This run uses the ASAP7 PDK with modified .lib files. The gates' delay, capacitance and power values were changed, so the results differ from those of the original ASAP7. The other PDK files (.lef, .gds, wire RC) are unchanged.

==> src/rtl/tick_divider_pkg.sv <==
// rtl/tick_divider_pkg.sv - default constants and counter width helper for tick_divider
package tick_divider_pkg;

  localparam int DEF_PRESCALE  = 500000;
  localparam int DEF_STAGE_DIV = 10;
  localparam int DEF_N_STAGES  = 2;
  localparam int CLK_HZ        = 50_000_000;

  // A modulus of 1 or 2 still needs one register bit.
  function automatic int cnt_w(input int n);
    return ($clog2(n) < 1) ? 1 : $clog2(n);
  endfunction

endpackage

==> src/rtl/tick_divider_if.sv <==
// rtl/tick_divider_if.sv - control inputs and tick/square outputs of tick_divider
interface tick_divider_if
  import tick_divider_pkg::*;
#(
  parameter int N_STAGES = DEF_N_STAGES
);

  logic              enable;
  logic              clear;
  logic [N_STAGES:0] tick;
  logic [N_STAGES:0] sq;

  modport master (output enable, output clear, input tick, input sq);
  modport slave  (input enable, input clear, output tick, output sq);

endinterface

==> src/rtl/tick_divider_mod_counter.sv <==
// rtl/tick_divider_mod_counter.sv - modulo-MOD counter with synchronous restart and terminal flag
module mod_counter
  import tick_divider_pkg::*;
#(
  parameter int MOD = 10
) (
  input  logic                   CLK_50MHz,
  input  logic                   reset,
  input  logic                   clear,
  input  logic                   inc,
  output logic [cnt_w(MOD)-1:0]  count,
  output logic                   at_max
);

  localparam int           W   = cnt_w(MOD);
  localparam logic [W-1:0] MAX = W'(MOD - 1);

  assign at_max = (count == MAX);

  always_ff @(posedge CLK_50MHz) begin
    if (reset || clear) begin
      count <= '0;
    end else if (inc) begin
      count <= at_max ? '0 : count + W'(1);
    end
  end

endmodule

==> src/rtl/tick_divider.sv <==
// rtl/tick_divider.sv - synchronous prescaler plus cascaded decade stages emitting clock-enable ticks
// Square-wave outputs are built only when TICK_DIVIDER_SQUARE_EN is defined.
module tick_divider
  import tick_divider_pkg::*;
#(
  parameter int PRESCALE  = DEF_PRESCALE,
  parameter int STAGE_DIV = DEF_STAGE_DIV,
  parameter int N_STAGES  = DEF_N_STAGES
) (
  input  logic          CLK_50MHz,
  input  logic          reset,
  tick_divider_if.slave bus
);

  localparam int PW = cnt_w(PRESCALE);
  localparam int SW = cnt_w(STAGE_DIV);

  if (PRESCALE < 2 || STAGE_DIV < 2 || N_STAGES < 0) begin : g_param_check
    $error("tick_divider: PRESCALE and STAGE_DIV must be >= 2, N_STAGES >= 0");
  end

  logic [N_STAGES:0] wrap;
  logic [N_STAGES:0] tick_q;
  logic [PW-1:0]     pre;
  logic              pre_max;

  mod_counter #(.MOD(PRESCALE)) u_pre (
    .CLK_50MHz (CLK_50MHz),
    .reset     (reset),
    .clear     (bus.clear),
    .inc       (bus.enable),
    .count     (pre),
    .at_max    (pre_max)
  );

  assign wrap[0] = bus.enable & pre_max;

`ifdef TICK_DIVIDER_SQUARE_EN
  logic [N_STAGES:0] half;
  logic [N_STAGES:0] sq_q;
  assign half[0] = (pre >= PW'(PRESCALE / 2));
`endif

  // Each stage advances only when every faster stage wraps in the same cycle.
  for (genvar j = 1; j <= N_STAGES; j++) begin : g_stage
    logic [SW-1:0] cnt;
    logic          cnt_max;

    mod_counter #(.MOD(STAGE_DIV)) u_cnt (
      .CLK_50MHz (CLK_50MHz),
      .reset     (reset),
      .clear     (bus.clear),
      .inc       (wrap[j-1]),
      .count     (cnt),
      .at_max    (cnt_max)
    );

    assign wrap[j] = wrap[j-1] & cnt_max;

`ifdef TICK_DIVIDER_SQUARE_EN
    assign half[j] = (cnt >= SW'(STAGE_DIV / 2));
`else
    logic unused_cnt;
    assign unused_cnt = ^cnt;
`endif
  end

  always_ff @(posedge CLK_50MHz) begin
    if (reset || bus.clear) begin
      tick_q <= '0;
    end else begin
      tick_q <= wrap;
    end
  end

  assign bus.tick = tick_q;

`ifdef TICK_DIVIDER_SQUARE_EN
  if ((PRESCALE % 2) != 0 || (STAGE_DIV % 2) != 0) begin : g_even_check
    $error("tick_divider: square outputs need even PRESCALE and STAGE_DIV");
  end

  always_ff @(posedge CLK_50MHz) begin
    if (reset || bus.clear) begin
      sq_q <= '0;
    end else begin
      sq_q <= half;
    end
  end

  assign bus.sq = sq_q;
`else
  logic unused_pre;
  assign unused_pre = ^pre;
  assign bus.sq     = '0;
`endif

endmodule
==> src/flat_wrapper.sv <==
// flat-port wrapper written by rule: the top's interface ports become plain ports
module tick_divider_flat import tick_divider_pkg::*;
#(
  parameter int PRESCALE  = DEF_PRESCALE,
  parameter int STAGE_DIV = DEF_STAGE_DIV,
  parameter int N_STAGES  = DEF_N_STAGES
)
  (CLK_50MHz, reset, bus_enable, bus_clear, bus_tick, bus_sq);
  tick_divider_if #(.N_STAGES(N_STAGES)) bus_i ();
  input  logic CLK_50MHz;
  input  logic reset;
  input wire logic [$bits(bus_i.enable)-1:0] bus_enable;
  input wire logic [$bits(bus_i.clear)-1:0] bus_clear;
  output wire logic [$bits(bus_i.tick)-1:0] bus_tick;
  output wire logic [$bits(bus_i.sq)-1:0] bus_sq;
  assign bus_i.enable = bus_enable;
  assign bus_i.clear = bus_clear;
  assign bus_tick = bus_i.tick;
  assign bus_sq = bus_i.sq;
  tick_divider #(.PRESCALE(PRESCALE), .STAGE_DIV(STAGE_DIV), .N_STAGES(N_STAGES)) u_core (.CLK_50MHz(CLK_50MHz), .reset(reset), .bus(bus_i));
endmodule
==> config.mk <==
export PLATFORM = asap7
export DESIGN_NAME = tick_divider_flat
export DESIGN_NICKNAME = d
export VERILOG_FILES = /design/src/rtl/tick_divider_pkg.sv /design/src/rtl/tick_divider_if.sv /design/src/rtl/tick_divider_mod_counter.sv /design/src/rtl/tick_divider.sv /design/src/flat_wrapper.sv
export SDC_FILE = /design/constraint.sdc
export NUM_CORES = 1
export LEC_CHECK = 0
export ABC_AREA = 1
export BC_NLDM_LIB_FILES = /design/modified/asap7sc7p5t_AO_RVT_FF_nldm_211120.lib /design/modified/asap7sc7p5t_INVBUF_RVT_FF_nldm_220122.lib /design/modified/asap7sc7p5t_OA_RVT_FF_nldm_211120.lib /design/modified/asap7sc7p5t_SIMPLE_RVT_FF_nldm_211120.lib /design/modified/asap7sc7p5t_SEQ_RVT_FF_nldm_220123.lib
export BUFFER_PORTS_ARGS = -buffer_cell BUFx4_ASAP7_75t_R
export CAP_MARGIN = 5
export CORE_ASPECT_RATIO = 0.5
export CORE_MARGIN = 1.5
export CORE_UTILIZATION = 35
export CORNER = BC
export CTS_BUF_LIST = BUFx2_ASAP7_75t_R BUFx4_ASAP7_75t_R BUFx8_ASAP7_75t_R
export DETAILED_ROUTE_END_ITERATION = 10
export GPL_ROUTABILITY_DRIVEN = 1
export SLEW_MARGIN = 20
export SYNTH_ARGS = -nofsm -noshare
export SYNTH_HDL_FRONTEND = slang
export SYNTH_HIERARCHICAL = 1
export SYNTH_MINIMUM_KEEP_SIZE = 0
export SYNTH_SLANG_ARGS = --single-unit
==> constraint.sdc <==
# times in ps, capacitances in fF
create_clock -name CLK_50MHz -period 260 [get_ports CLK_50MHz]
set_clock_uncertainty 15 [all_clocks]
set_input_delay 52 -clock CLK_50MHz [delete_from_list [all_inputs] [get_ports CLK_50MHz]]
set_output_delay 52 -clock CLK_50MHz [all_outputs]
set_load 5 [all_outputs]
==> asap7_excerpts/config.mk <==
# From asap7/config.mk (excerpt)
# A value set with ?= is a default, which the design's own settings replace.
export DONT_USE_CELLS          = *x1p*_ASAP7* *xp*_ASAP7*
export DONT_USE_CELLS          += SDF* ICG*
export PLACE_DENSITY ?= 0.60
export MIN_ROUTING_LAYER       ?= M2
export MIN_CLK_ROUTING_LAYER   ?= M4
export MAX_ROUTING_LAYER       ?= M7
==> asap7_excerpts/tech.lef <==
# From asap7/lef/asap7_tech_1x_201209.lef (excerpt)
LAYER M1
  TYPE ROUTING ;
  DIRECTION VERTICAL ;
  PITCH 0.036 ;
  WIDTH 0.018 ;
END M1
LAYER M2
  TYPE ROUTING ;
  DIRECTION HORIZONTAL ;
  WIDTH 0.018 ;
  PITCH 0.045 0.036 ;
END M2
LAYER M3
  TYPE ROUTING ;
  DIRECTION VERTICAL ;
  PITCH 0.036 ;
  WIDTH 0.018 ;
END M3
LAYER M4
  TYPE ROUTING ;
  DIRECTION HORIZONTAL ;
  PITCH 0.048 ;
  WIDTH 0.024 ;
END M4
LAYER M5
  TYPE ROUTING ;
  DIRECTION VERTICAL ;
  PITCH 0.048 ;
  WIDTH 0.024 ;
END M5
LAYER M6
  TYPE ROUTING ;
  DIRECTION HORIZONTAL ;
  PITCH 0.064 ;
  WIDTH 0.032 ;
END M6
LAYER M7
  TYPE ROUTING ;
  DIRECTION VERTICAL ;
  PITCH 0.064 ;
  WIDTH 0.032 ;
  TYPE ROUTING ;
  DIRECTION VERTICAL ;
END M7
# From asap7/lef/asap7sc7p5t_28_R_1x_220121a.lef (excerpt)
SITE asap7sc7p5t
  CLASS CORE ;
  SIZE 0.054 BY 0.270 ;
END asap7sc7p5t
==> asap7_excerpts/setRC.tcl <==
# From asap7/setRC.tcl (excerpt)
# kohm/um and fF/um, for estimates until the routed wires are extracted.
set_layer_rc -layer M2 -resistance 4.62311E-02 -capacitance 1.84542E-01
set_layer_rc -layer M3 -resistance 3.63251E-02 -capacitance 1.53955E-01
set_layer_rc -layer M4 -resistance 2.03083E-02 -capacitance 1.89434E-01
set_layer_rc -layer M5 -resistance 1.93005E-02 -capacitance 1.71593E-01
set_layer_rc -layer M6 -resistance 1.18619E-02 -capacitance 1.76146E-01
set_layer_rc -layer M7 -resistance 1.25311E-02 -capacitance 1.47030E-01
set_wire_rc -signal -resistance 3.23151E-02 -capacitance 1.73323E-01
set_wire_rc -clock -resistance 5.13971E-02 -capacitance 1.44549E-01
==> asap7_excerpts/modified/cells.lib <==
/* modified .lib (not the original values) */
/* Excerpt of the modified library that the flow read. It holds, for a selection of cell families,
   the type with the most instances after synthesis of run 1. It also covers part of the worst setup
   path after synthesis of run 1. Delay tables are given for some arcs of that path, cut to the rows
   and columns near its slews and loads. Further tables are examples, with their first few index
   points only. Units and nominal conditions, the same in each file, are given once. Other cells,
   attributes and tables are omitted. */
/* /design/modified/asap7sc7p5t_AO_RVT_FF_nldm_211120.lib (modified) */
library (asap7sc7p5t_AO_RVT_FF_nldm_211120) {
  delay_model : table_lookup;
  capacitive_load_unit (1,ff);
  leakage_power_unit : "1pW";
  time_unit : "1ps";
  voltage_unit : "1V";
  input_threshold_pct_fall : 50;
  input_threshold_pct_rise : 50;
  nom_voltage : 0.77;
  output_threshold_pct_fall : 50;
  output_threshold_pct_rise : 50;
  slew_lower_threshold_pct_fall : 10;
  slew_lower_threshold_pct_rise : 10;
  slew_upper_threshold_pct_fall : 90;
  slew_upper_threshold_pct_rise : 90;
  lu_table_template (delay_template_7x7_x1) {
    variable_1 : input_net_transition;
    variable_2 : total_output_net_capacitance;
  }
  cell (AO21x1_ASAP7_75t_R) {
    area : 0.08748;
    pin (Y) {
      direction : output;
      function : "(A1 * A2) + (B)";
      timing () {
        related_pin : "A1";
        timing_sense : positive_unate;
        timing_type : combinational;
        cell_fall (delay_template_7x7_x1) {
          index_1 ("5, 10, 20");
          index_2 ("1.44, 2.88");
          values ( \
            "8.71378, 10.7188", \
            "9.50412, 11.5117", \
            "11.038, 13.0494" \
          );
        }
      }
    }
    pin (A1) {
      direction : input;
      capacitance : 0.81221;
    }
    pin (A2) {
      direction : input;
      capacitance : 0.830767;
    }
    pin (B) {
      direction : input;
      capacitance : 0.831147;
    }
  }
  cell (AOI21x1_ASAP7_75t_R) {
    area : 0.11664;
    leakage_power () {
      value : 108.262;
    }
    pin (Y) {
      direction : output;
      function : "(!A1 * !B) + (!A2 * !B)";
    }
    pin (A1) {
      direction : input;
      capacitance : 1.62412;
    }
    pin (A2) {
      direction : input;
      capacitance : 1.4276;
    }
    pin (B) {
      direction : input;
      capacitance : 1.62652;
    }
  }
}
/* /design/modified/asap7sc7p5t_INVBUF_RVT_FF_nldm_220122.lib (modified) */
library (asap7sc7p5t_INVBUF_RVT_FF_nldm_211120) {
  lu_table_template (delay_template_7x7_x1) {
    variable_1 : input_net_transition;
    variable_2 : total_output_net_capacitance;
  }
  cell (BUFx2_ASAP7_75t_R) {
    area : 0.0729;
    leakage_power () {
      value : 103.505;
    }
    pin (Y) {
      direction : output;
      function : "A";
      timing () {
        related_pin : "A";
        timing_sense : positive_unate;
        timing_type : combinational;
        cell_rise (delay_template_7x7_x1) {
          index_1 ("5, 10, 20");
          index_2 ("5.76, 11.52");
          values ( \
            "14.0502, 19.715", \
            "15.1734, 20.8372", \
            "17.1502, 22.8132" \
          );
        }
      }
    }
    pin (A) {
      direction : input;
      capacitance : 0.634746;
    }
  }
  cell (INVx1_ASAP7_75t_R) {
    area : 0.04374;
    leakage_power () {
      value : 48.272;
    }
    pin (Y) {
      direction : output;
      function : "!A";
    }
    pin (A) {
      direction : input;
      capacitance : 0.854645;
    }
  }
  cell (INVx2_ASAP7_75t_R) {
    area : 0.05832;
    pin (Y) {
      direction : output;
      function : "!A";
      timing () {
        related_pin : "A";
        timing_sense : negative_unate;
        timing_type : combinational;
        cell_fall (delay_template_7x7_x1) {
          index_1 ("10, 20");
          index_2 ("1.44, 2.88");
          values ( \
            "4.86234, 6.69923", \
            "6.11422, 8.56572" \
          );
        }
      }
    }
    pin (A) {
      direction : input;
      capacitance : 1.65056;
    }
  }
}
/* /design/modified/asap7sc7p5t_OA_RVT_FF_nldm_211120.lib (modified) */
library (asap7sc7p5t_OA_RVT_FF_nldm_211120) {
  lu_table_template (delay_template_7x7_x1) {
    variable_1 : input_net_transition;
    variable_2 : total_output_net_capacitance;
  }
  cell (OA21x2_ASAP7_75t_R) {
    area : 0.10206;
    leakage_power () {
      value : 152.727;
    }
    pin (Y) {
      direction : output;
      function : "(A1 * B) + (A2 * B)";
      timing () {
        related_pin : "A1";
        timing_sense : positive_unate;
        timing_type : combinational;
        cell_rise (delay_template_7x7_x1) {
          index_1 ("5, 10, 20");
          index_2 ("1.44, 2.88, 5.76");
          values ( \
            "13.4131, 15.5833, 19.3007", \
            "14.6664, 16.8371, 20.5516", \
            "17.0694, 19.2177, 22.9247" \
          );
        }
      }
    }
    pin (A1) {
      direction : input;
      capacitance : 0.531787;
    }
    pin (A2) {
      direction : input;
      capacitance : 0.557701;
    }
    pin (B) {
      direction : input;
      capacitance : 0.547236;
    }
  }
}
/* /design/modified/asap7sc7p5t_SIMPLE_RVT_FF_nldm_211120.lib (modified) */
library (asap7sc7p5t_SIMPLE_RVT_FF_nldm_250407) {
  lu_table_template (delay_template_7x7) {
    variable_1 : input_net_transition;
    variable_2 : total_output_net_capacitance;
  }
  power_lut_template (power_template_7x7) {
    variable_1 : input_transition_time;
    variable_2 : total_output_net_capacitance;
  }
  cell (AND2x2_ASAP7_75t_R) {
    area : 0.08748;
    cell_leakage_power : 179.123;
    leakage_power () {
      value : 179.123;
    }
    pin (Y) {
      direction : output;
      function : "(A * B)";
    }
    pin (A) {
      direction : input;
      capacitance : 0.497664;
    }
    pin (B) {
      direction : input;
      capacitance : 0.50777;
    }
  }
  cell (AND3x1_ASAP7_75t_R) {
    area : 0.08748;
    pin (Y) {
      direction : output;
      function : "(A * B * C)";
      timing () {
        related_pin : "A";
        timing_sense : positive_unate;
        timing_type : combinational;
        cell_rise (delay_template_7x7) {
          index_1 ("5, 10, 20");
          index_2 ("0.72, 1.44");
          values ( \
            "13.3086, 15.4715", \
            "14.3695, 16.5205", \
            "16.4727, 18.6349" \
          );
        }
      }
    }
    pin (A) {
      direction : input;
      capacitance : 0.574923;
    }
    pin (B) {
      direction : input;
      capacitance : 0.538953;
    }
    pin (C) {
      direction : input;
      capacitance : 0.567967;
    }
  }
  cell (NAND2x1_ASAP7_75t_R) {
    area : 0.08748;
    cell_leakage_power : 136.553;
    leakage_power () {
      value : 136.553;
    }
    pin (Y) {
      direction : output;
      function : "(!A) + (!B)";
      internal_power () {
        related_pin : "B";
        rise_power (power_template_7x7) {
          index_1 ("5, 10");
          index_2 ("0.72, 1.44, 2.88");
          values ( \
            "0.282301, 0.308647, 0.332752", \
            "0.257475, 0.280333, 0.306919" \
          );
        }
      }
    }
    pin (A) {
      direction : input;
      capacitance : 1.42425;
    }
    pin (B) {
      direction : input;
      capacitance : 1.42633;
    }
  }
  cell (NAND3x2_ASAP7_75t_R) {
    area : 0.2916;
    pin (Y) {
      direction : output;
      function : "(!A) + (!B) + (!C)";
      timing () {
        related_pin : "B";
        timing_sense : negative_unate;
        timing_type : combinational;
        cell_fall (delay_template_7x7) {
          index_1 ("20, 40");
          index_2 ("2.88, 5.76");
          values ( \
            "9.00077, 11.8385", \
            "10.6329, 14.0766" \
          );
        }
      }
    }
    pin (A) {
      direction : input;
      capacitance : 3.81625;
    }
    pin (B) {
      direction : input;
      capacitance : 3.72364;
    }
    pin (C) {
      direction : input;
      capacitance : 3.45484;
    }
  }
  cell (NOR2x1_ASAP7_75t_R) {
    area : 0.08748;
    cell_leakage_power : 68.3506;
    leakage_power () {
      value : 68.3506;
    }
    pin (Y) {
      direction : output;
      function : "(!A * !B)";
      internal_power () {
        related_pin : "B";
        rise_power (power_template_7x7) {
          index_1 ("5, 10, 20");
          index_2 ("0.72, 1.44");
          values ( \
            "0.740127, 0.757231", \
            "0.72111, 0.735294", \
            "0.717749, 0.724946" \
          );
        }
      }
    }
    pin (A) {
      direction : input;
      capacitance : 1.35091;
    }
    pin (B) {
      direction : input;
      capacitance : 1.3692;
    }
  }
  cell (NOR2x2_ASAP7_75t_R) {
    area : 0.1458;
    pin (Y) {
      direction : output;
      function : "(!A * !B)";
      timing () {
        related_pin : "B";
        timing_sense : negative_unate;
        timing_type : combinational;
        cell_rise (delay_template_7x7) {
          index_1 ("10, 20");
          index_2 ("2.88, 5.76");
          values ( \
            "6.99304, 9.78499", \
            "8.78781, 12.0742" \
          );
        }
      }
    }
    pin (A) {
      direction : input;
      capacitance : 2.6143;
    }
    pin (B) {
      direction : input;
      capacitance : 2.76096;
    }
  }
  cell (OR2x2_ASAP7_75t_R) {
    area : 0.08748;
    cell_leakage_power : 187.966;
    leakage_power () {
      value : 187.966;
    }
    pin (Y) {
      direction : output;
      function : "(A) + (B)";
      timing () {
        related_pin : "A";
        timing_sense : positive_unate;
        timing_type : combinational;
        cell_rise (delay_template_7x7) {
          index_1 ("5, 10, 20");
          index_2 ("1.44, 2.88");
          values ( \
            "11.2841, 13.1448", \
            "12.5171, 14.3729", \
            "14.8409, 16.6967" \
          );
        }
      }
    }
    pin (A) {
      direction : input;
      capacitance : 0.763578;
    }
    pin (B) {
      direction : input;
      capacitance : 0.760816;
    }
  }
  cell (TIELOx1_ASAP7_75t_R) {
    area : 0.04374;
    cell_leakage_power : 2.558;
    leakage_power () {
      value : 2.558;
    }
    pin (L) {
      direction : output;
      function : "0";
    }
  }
  cell (XOR2x2_ASAP7_75t_R) {
    area : 0.16038;
    cell_leakage_power : 370.642;
    leakage_power () {
      value : 370.642;
    }
    pin (Y) {
      direction : output;
      function : "(A * !B) + (!A * B)";
      timing () {
        related_pin : "A";
        timing_sense : non_unate;
        timing_type : combinational;
        cell_rise (delay_template_7x7) {
          index_1 ("5, 10");
          index_2 ("1.44, 2.88");
          values ( \
            "17.6032, 19.5733", \
            "18.7214, 20.6946" \
          );
        }
      }
    }
    pin (A) {
      direction : input;
      capacitance : 1.16512;
    }
    pin (B) {
      direction : input;
      capacitance : 1.26564;
    }
  }
}
/* /design/modified/asap7sc7p5t_SEQ_RVT_FF_nldm_220123.lib (modified) */
library (asap7sc7p5t_SEQ_RVT_FF_nldm_220123) {
  lu_table_template (delay_template_7x7) {
    variable_1 : input_net_transition;
    variable_2 : total_output_net_capacitance;
  }
  power_lut_template (passive_power_template_7x1) {
    variable_1 : input_transition_time;
  }
  cell (DFFHQNx1_ASAP7_75t_R) {
    area : 0.2916;
    leakage_power () {
      value : 218.512;
    }
    pin (QN) {
      direction : output;
      function : "IQN";
      timing () {
        related_pin : "CLK";
        timing_sense : non_unate;
        timing_type : rising_edge;
        cell_rise (delay_template_7x7) {
          index_1 ("5, 10");
          index_2 ("0.72, 1.44");
          values ( \
            "23.966, 26.3312", \
            "25.0827, 27.4197" \
          );
        }
      }
    }
    pin (CLK) {
      direction : input;
      capacitance : 0.54289;
      internal_power () {
        when : "(!D * !QN)";
        fall_power (passive_power_template_7x1) {
          index_1 ("5, 10, 20");
          values ( \
            "1.43068, 1.41913, 1.40885" \
          );
        }
      }
    }
    pin (D) {
      direction : input;
      capacitance : 0.646204;
    }
    ff (IQN,IQNN) {
      clocked_on : "CLK";
      next_state : "!D";
    }
  }
}
Results with the modified .lib:
The excerpt's cells in the synthesized netlist of run 1.
Cells by type: NOR2x1 (number 38, total area 3.324 µm²); DFFHQNx1 (number 30, total area 8.748 µm²); INVx1 (number 29, total area 1.268 µm²); NOR2x2 (number 20, total area 2.916 µm²); NAND2x1 (number 19, total area 1.662 µm²); AOI21x1 (number 10, total area 1.166 µm²); AO21x1 (number 10, total area 0.875 µm²); AND2x2 (number 9, total area 0.787 µm²); AND3x1 (number 9, total area 0.787 µm²); INVx2 (number 9, total area 0.525 µm²); BUFx2 (number 5, total area 0.364 µm²); OA21x2 (number 2, total area 0.204 µm²); NAND3x2 (number 1, total area 0.292 µm²); XOR2x2 (number 1, total area 0.160 µm²); OR2x2 (number 1, total area 0.087 µm²); TIELOx1 (number 1, total area 0.044 µm²); types not in the excerpt (19) (number 58, total area 8.835 µm²); all cells (number 252, total area 32.047 µm²).

Cell delays on the worst setup path before layout of run 1. No wires, ideal clock.

Path kind: reg-to-reg. Launch clock arrival: 0.0 ps.

Arc by arc: DFFHQNx1 (pins CLK to QN, edges rise to rise, input slew 0.0 ps, output load 0.63 fF, arc delay 22.6 ps); BUFx2 (pins A to Y, edges rise to rise, input slew 8.5 ps, output load 7.93 fF, arc delay 17.0 ps); AND2x2 (pins B to Y, edges rise to rise, input slew 19.2 ps, output load 2.00 fF, arc delay 16.1 ps); AND3x1 (pins A to Y, edges rise to rise, input slew 8.7 ps, output load 0.58 fF, arc delay 13.7 ps); AND4x1 (pins A to Y, edges rise to rise, input slew 7.1 ps, output load 4.68 fF, arc delay 27.0 ps); NAND3x2 (pins B to Y, edges rise to fall, input slew 27.5 ps, output load 4.00 fF, arc delay 10.8 ps); INVx1 (pins A to Y, edges fall to rise, input slew 14.2 ps, output load 4.96 fF, arc delay 17.0 ps); INVx3 (pins A to Y, edges rise to fall, input slew 27.7 ps, output load 5.81 fF, arc delay 11.2 ps); NOR2x2 (pins B to Y, edges fall to rise, input slew 13.8 ps, output load 4.68 fF, arc delay 9.5 ps); INVx2 (pins A to Y, edges rise to fall, input slew 13.5 ps, output load 1.76 fF, arc delay 5.8 ps); AO21x1 (pins A1 to Y, edges fall to fall, input slew 6.6 ps, output load 1.62 fF, arc delay 9.2 ps); AOI21x1 (pins B to Y, edges fall to rise, input slew 6.3 ps, output load 0.65 fF, arc delay 4.1 ps).

Arrival time: 163.9 ps. Required time: 234.4 ps. Path slack: 70.5 ps.

Results with the modified .lib:
==> qor.txt, run 1 <==
CP max FO: 5
Final Hold Fails: 0
crit path DAT: 204 ps
CP required: 269 ps
Area Growth Syn to Fin: 4.86%
Warnings, synthesis: 36
ANT nets after route: 0
Post-DP Area: 32.7 um2
I/O pin cnt: 10
Worst-Skew Late Latency: 30 ps
cell area after layout: 33.4 um2
Fillers: 408
FP Rows: 24
Min-Delay Path Class: register to register
slowest CP cell: DFFHQNx1
H-tree depth: 2
cell total after placement: 291
worst vdd ir: 0.00255 V
first-pass GRT wire length: 801 um
Die Wd: 16.5 um
Tightest Pin Transition: 68.8 ps
Final setup viols: 0
gr ovfl total: 0
Mapped Area: 31.8 um2
CP max stage delay: 39 ps
Final period util: 75.2%
DR vias: 1796
clk sink count: 30
crit start category: register
Mapped Cells: 247
crit end category: register
gpl congestion: 0.540
RSZ-0062 raised after global routing: false
drt pass-1 iters: 3
min cycle time layout: 195 ps
1st-iter DRT viols: 28
DR DRC count: 0
Worst-path clk slew: 11 ps
status: complete, no violations
vias per inst: 6.03
max cap viols: 0
post-DR wirelength/cell: 1.59 um
final wirelength: 473 um
Pwr Density: 15800 mW/mm2
Mean Syn Cell Area: 0.129 um2
CTS Hold Bufs: 0
DP HPWL: 377 um
delay-heaviest family, CP: simple AND/OR/NAND/NOR gates
CP Cell Sequence: AND2x2 -> AND3x1 -> AND4x1 -> NAND3x2 -> INVx1 -> INVx3 -> NOR2x2 -> INVx2 -> AO21x1 -> AOI21x1
Buf/Inv on CP: 3
vias in the first global route: 1728
n_diodes: 0
postcts setup bufs: 0
CTS root buf: BUFx4
GRT Total Usage: 3.92%
Lkg Pwr: 29.6 nW
clock buffer depth: 2
Setup CP Type: register to register
Slew HR: 78.5%
Max Slew Vio Count: 0
Gates resized, CTS repair: 0
# nets final: 254
largest net degree at the start of global routing: 13
initial core utilization: 36.5%
FMAX: 5120 MHz
non-filler cells, final: 298
buffers added on ports: 6
Total Neg Setup Slack: 0 ps
fraction of layout cells with a size suffix above 1: 37.6%
Num CTS Buffers: 5
die area: 161 um2
core region area: 87.1 um2
CTS tree: built
Die Span Y: 9.74 um
final cells by class:
class	count	area, um2	area share, %
Multi-Input combinational cell	163	19.5	58.5
Clock buffer	7	0.656	1.97
Tap cell	48	1.40	4.19
Timing Repair Buffer	6	0.612	1.83
Inverter	41	2.32	6.95
Sequential cell	30	8.75	26.2
Tie cell	3	0.131	0.393
through the flow:
| step | utilization, % | power, mW | setup slack (ps) | hold slack [ps] |
|---|---|---|---|---|
| 2_1_floorplan | - | 0.374 | 71.7 | 17.8 |
| 3_3_place_gp | 37.6 | 0.377 | 64.2 | 18.0 |
| 3_5_place_dp | 37.6 | 0.377 | 61.8 | 17.9 |
| 4_1_cts | 38.3 | 0.530 | 65.4 | 18.1 |
| 5_1_grt | 38.3 | 0.536 | 58.9 | 18.8 |
| 6_report | 38.3 | 0.526 | 64.5 | 18.4 |
routing by layer:
metal  global-route usage, %  wire [um]
M7                         0          0
M6                         0          0
M5                      1.30          9
M4                      1.69         28
M3                      7.02        219
M2                      9.10        216
registers in the layout, indices dropped and copies added, names as in the netlist:
name and count:
u_core/g_stage.u_cnt/count 8, u_core/bus.tick 3, u_core/u_pre/count 19
path summary, 6_finish.rpt:
path                                       to  depth (start not counted)                    from  slack, ps
max          u_core/g_stage[2].u_cnt/count[1]                         10   u_core/u_pre/count[7]         65
min                    u_core/u_pre/count[14]                          1  u_core/u_pre/count[14]         18
max reg2reg  u_core/g_stage[2].u_cnt/count[1]                         10   u_core/u_pre/count[7]         65
min reg2reg            u_core/u_pre/count[14]                          1  u_core/u_pre/count[14]         18
where the power goes:
group          total, mW  internal, mW  switching, mW
clock              0.159        0.0977         0.0614
combinational     0.0235       0.00855         0.0149
sequential         0.344         0.343       0.000858
total              0.526         0.449         0.0772
placed cells by master, fill, tap and decap left out, drive strengths merged:
cell and n:
DFFHQN 30, INV 41, AOI211 1, OAI21 1
NAND3 4, XOR2 1, TIELO 3, AOI221 2
AND2 13, NAND2 27, NOR3 5, AOI21 10
NOR2 58, OA21 2, AND3 14, AO21 14
BUF 13, AO31 6, OR2 1, AND4 4
worst register-to-register path, delay by kind of cell, from the launching register on:
kind,cells,stage delay (ps)
simple gates,5,85
buf+inv,3,37
flops,1,39
compound gates,2,14
Note: power is estimated with default switching activity, not from simulation.
==> run 2, diff against run 1 <==
- clock period: 260 -> 181 ps (I/O delays scaled with it)
Results with the modified .lib:
==> qor.txt, run 2 (synthesis results as in run 1) <==
switching share of power: 14.7% (about the same)
Switching Power: 0.117 mW (was 0.0772 mW)
I/O pin cnt: 10 (unchanged)
Gates resized, CTS repair: 0 (unchanged)
DR vias: 1877 (was 1796)
M2 WL: 229 um (was 216 um)
final setup margin: 7.97 ps (was 64.5 ps)
vias per inst: 5.81 (was 6.03)
Fillers: 413 (was 408)
vias in the first global route: 1847 (was 1728)
crit end category: register (unchanged)
fraction of layout cells with a size suffix above 1: 43.6% (was 37.6%)
RSZ-0062 raised after global routing: false (unchanged)
FMAX: 5780 MHz (was 5120 MHz)
worst vdd ir: 0.00401 V (was 0.00255 V)
Max Slew Vio Count: 0 (unchanged)
CTS Hold Bufs: 0 (unchanged)
DP HPWL: 415 um (was 377 um)
crit start category: register (unchanged)
clk sink count: 30 (unchanged)
CP max FO: 3 (was 5)
Num CTS Buffers: 5 (unchanged)
Final setup viols: 0 (unchanged)
Setup CP Type: register to register (unchanged)
final wirelength: 493 um (was 473 um)
largest register by flop count: u_core/u_pre/count (unchanged)
# nets final: 278 (was 254)
drt pass-1 iters: 4 (was 3)
slowest CP cell: AND4x1 (was DFFHQNx1)
gpl congestion: 0.539 (was 0.540)
postcts setup bufs: 0 (unchanged)
storage element area: 8.75 um2 (unchanged)
Comb pwr share: 4.6% (was 4.5%)
commonest cells after routing, fill and taps aside: 38 x NOR2x1, 30 x DFFHQNx1, 24 x BUFx3 (was 38 x NOR2x1, 30 x DFFHQNx1, 24 x INVx1)
Tot Pwr: 0.797 mW (was 0.526 mW)
Final period util: 95.6% (was 75.2%)
sequential share of power: 61.9% (was 65.3%)
delay-heaviest family, CP: simple AND/OR/NAND/NOR gates (unchanged)
Internal: 0.679 mW (was 0.449 mW)
CP max stage delay: 28 ps (was 39 ps)
status: complete, no violations (unchanged)
commonest non-fill, non-tap cell in the layout: NOR2x1 (unchanged)
GRT Total Usage: 4.05% (was 3.92%)
Die Span Y: 9.74 um (unchanged)
Die Wd: 16.5 um (unchanged)
crit path DAT: 182 ps (was 204 ps)
Final Hold Fails: 0 (unchanged)
core region area: 87.1 um2 (unchanged)
first-pass GRT wire length: 832 um (was 801 um)
Slew HR: 83.9% (was 78.5%)
Buf/Inv on CP: 3 (unchanged)
post-layout util: 40.9% (was 38.3%)
CTS tree: built (unchanged)
tightest hold margin: 13.4 ps (was 18.4 ps)
Tightest Pin Transition: 51.5 ps (was 68.8 ps)
Pwr Density: 22400 mW/mm2 (was 15800 mW/mm2)
Total Neg Setup Slack: 0 ps (unchanged)
n_diodes: 0 (unchanged)
FP Rows: 24 (unchanged)
M4 WL: 25 um (was 28 um)
Clock power frac: 33.6% (was 30.2%)
non-filler cells, final: 323 (was 298)
flip-flop count of the largest register after layout: 19 (unchanged)
wire length on M3: 230 um (was 219 um)
largest net degree at the start of global routing: 13 (unchanged)
cell total after placement: 315 (was 291)
min cycle time layout: 173 ps (was 195 ps)
Post-DP Area: 34.8 um2 (was 32.7 um2)
cell area after layout: 35.6 um2 (was 33.4 um2)
post-DR wirelength/cell: 1.53 um (was 1.59 um)
CP dominant cell by count: INVx2
Place WS: 4.76 ps (was 61.8 ps)
DR DRC count: 0 (unchanged)
gr ovfl total: 0 (unchanged)
H-tree depth: 2 (unchanged)
CTS root buf: BUFx4 (unchanged)
max cap viols: 0 (unchanged)
Worst-path clk slew: 12 ps (was 11 ps)
ANT nets after route: 0 (unchanged)
Min-Delay Path Class: input port to register (was register to register)
1st-iter DRT viols: 39 (was 28)
Lkg Pwr: 33.8 nW (was 29.6 nW)
die area: 161 um2 (unchanged)
initial core utilization: 36.5% (unchanged)
clock buffer depth: 2 (unchanged)
CP required: 190 ps (was 269 ps)
Area Growth Syn to Fin: 12.0% (was 4.86%)
buffers added on ports: 6 (unchanged)
CP Cell Sequence: AND2x2 -> AND3x1 -> AND4x1 -> NAND3x2 -> INVx2 -> INVx3 -> NOR2x2 -> INVx2 -> AO21x1 -> AOI21x1 (was AND2x2 -> AND3x1 -> AND4x1 -> NAND3x2 -> INVx1 -> INVx3 -> NOR2x2 -> INVx2 -> AO21x1 -> AOI21x1)
Worst-Skew Late Latency: 30 ps (about the same)
multi-input logic area: 19.5 um2 (unchanged)
==> run 2: changes by cell type in the layout (fill, tap and decap cells not counted), sizes merged <==
cell,previous run,this run
INV,41,42
BUF,13,37
==> run 2: final timing paths <==
path | start | to | slack (ps) | depth (start not counted)
min reg2reg | u_core/u_pre/count[10] | u_core/u_pre/count[10] | 19 | 2
max reg2reg | u_core/u_pre/count[6] | u_core/g_stage[2].u_cnt/count[1] | 8 | 10
min | bus_clear | u_core/bus.tick[0] | 13 | 3
max | u_core/u_pre/count[6] | u_core/g_stage[2].u_cnt/count[1] | 8 | 10
==> run 2: power by group through the flow <==
stage	registers, mW	clock network (mW)	logic (mW)
after floorplan	0.508	0	0.0285
after global routing	0.493	0.280	0.0379
after CTS	0.493	0.270	0.0367
after global placement	0.508	0	0.0365
after detailed placement	0.508	0	0.0366
final	0.493	0.267	0.0365
==> run 2: tightest hold or removal path, delay by kind of cell <==
kind                   cells  cell delay, ps
buffers and inverters      1              12
AND/OR/NAND/NOR            2              18
==> run 2: layout make-up <==
| cell class | instances | share of cell area (%) |
|---|---|---|
| Clock buffer | 7 | 2.13 |
| Clock inverter | 1 | 0.164 |
| Inverter | 41 | 6.54 |
| Multi-Input combinational cell | 163 | 54.7 |
| Sequential cell | 30 | 24.5 |
| Tap cell | 48 | 3.93 |
| Tie cell | 3 | 0.368 |
| Timing Repair Buffer | 30 | 7.61 |
==> run 2: per-layer routing <==
metal  vias to the layer above  share of wire, %  global-route usage (%)
M1                         813                 -                       -
M2                        1013                46                    9.65
M3                          45                47                    7.27
M4                           6               5.1                    1.51
M5                           0               1.4                    1.30
M6                           0                 0                       0
M7                           -                 0                       0
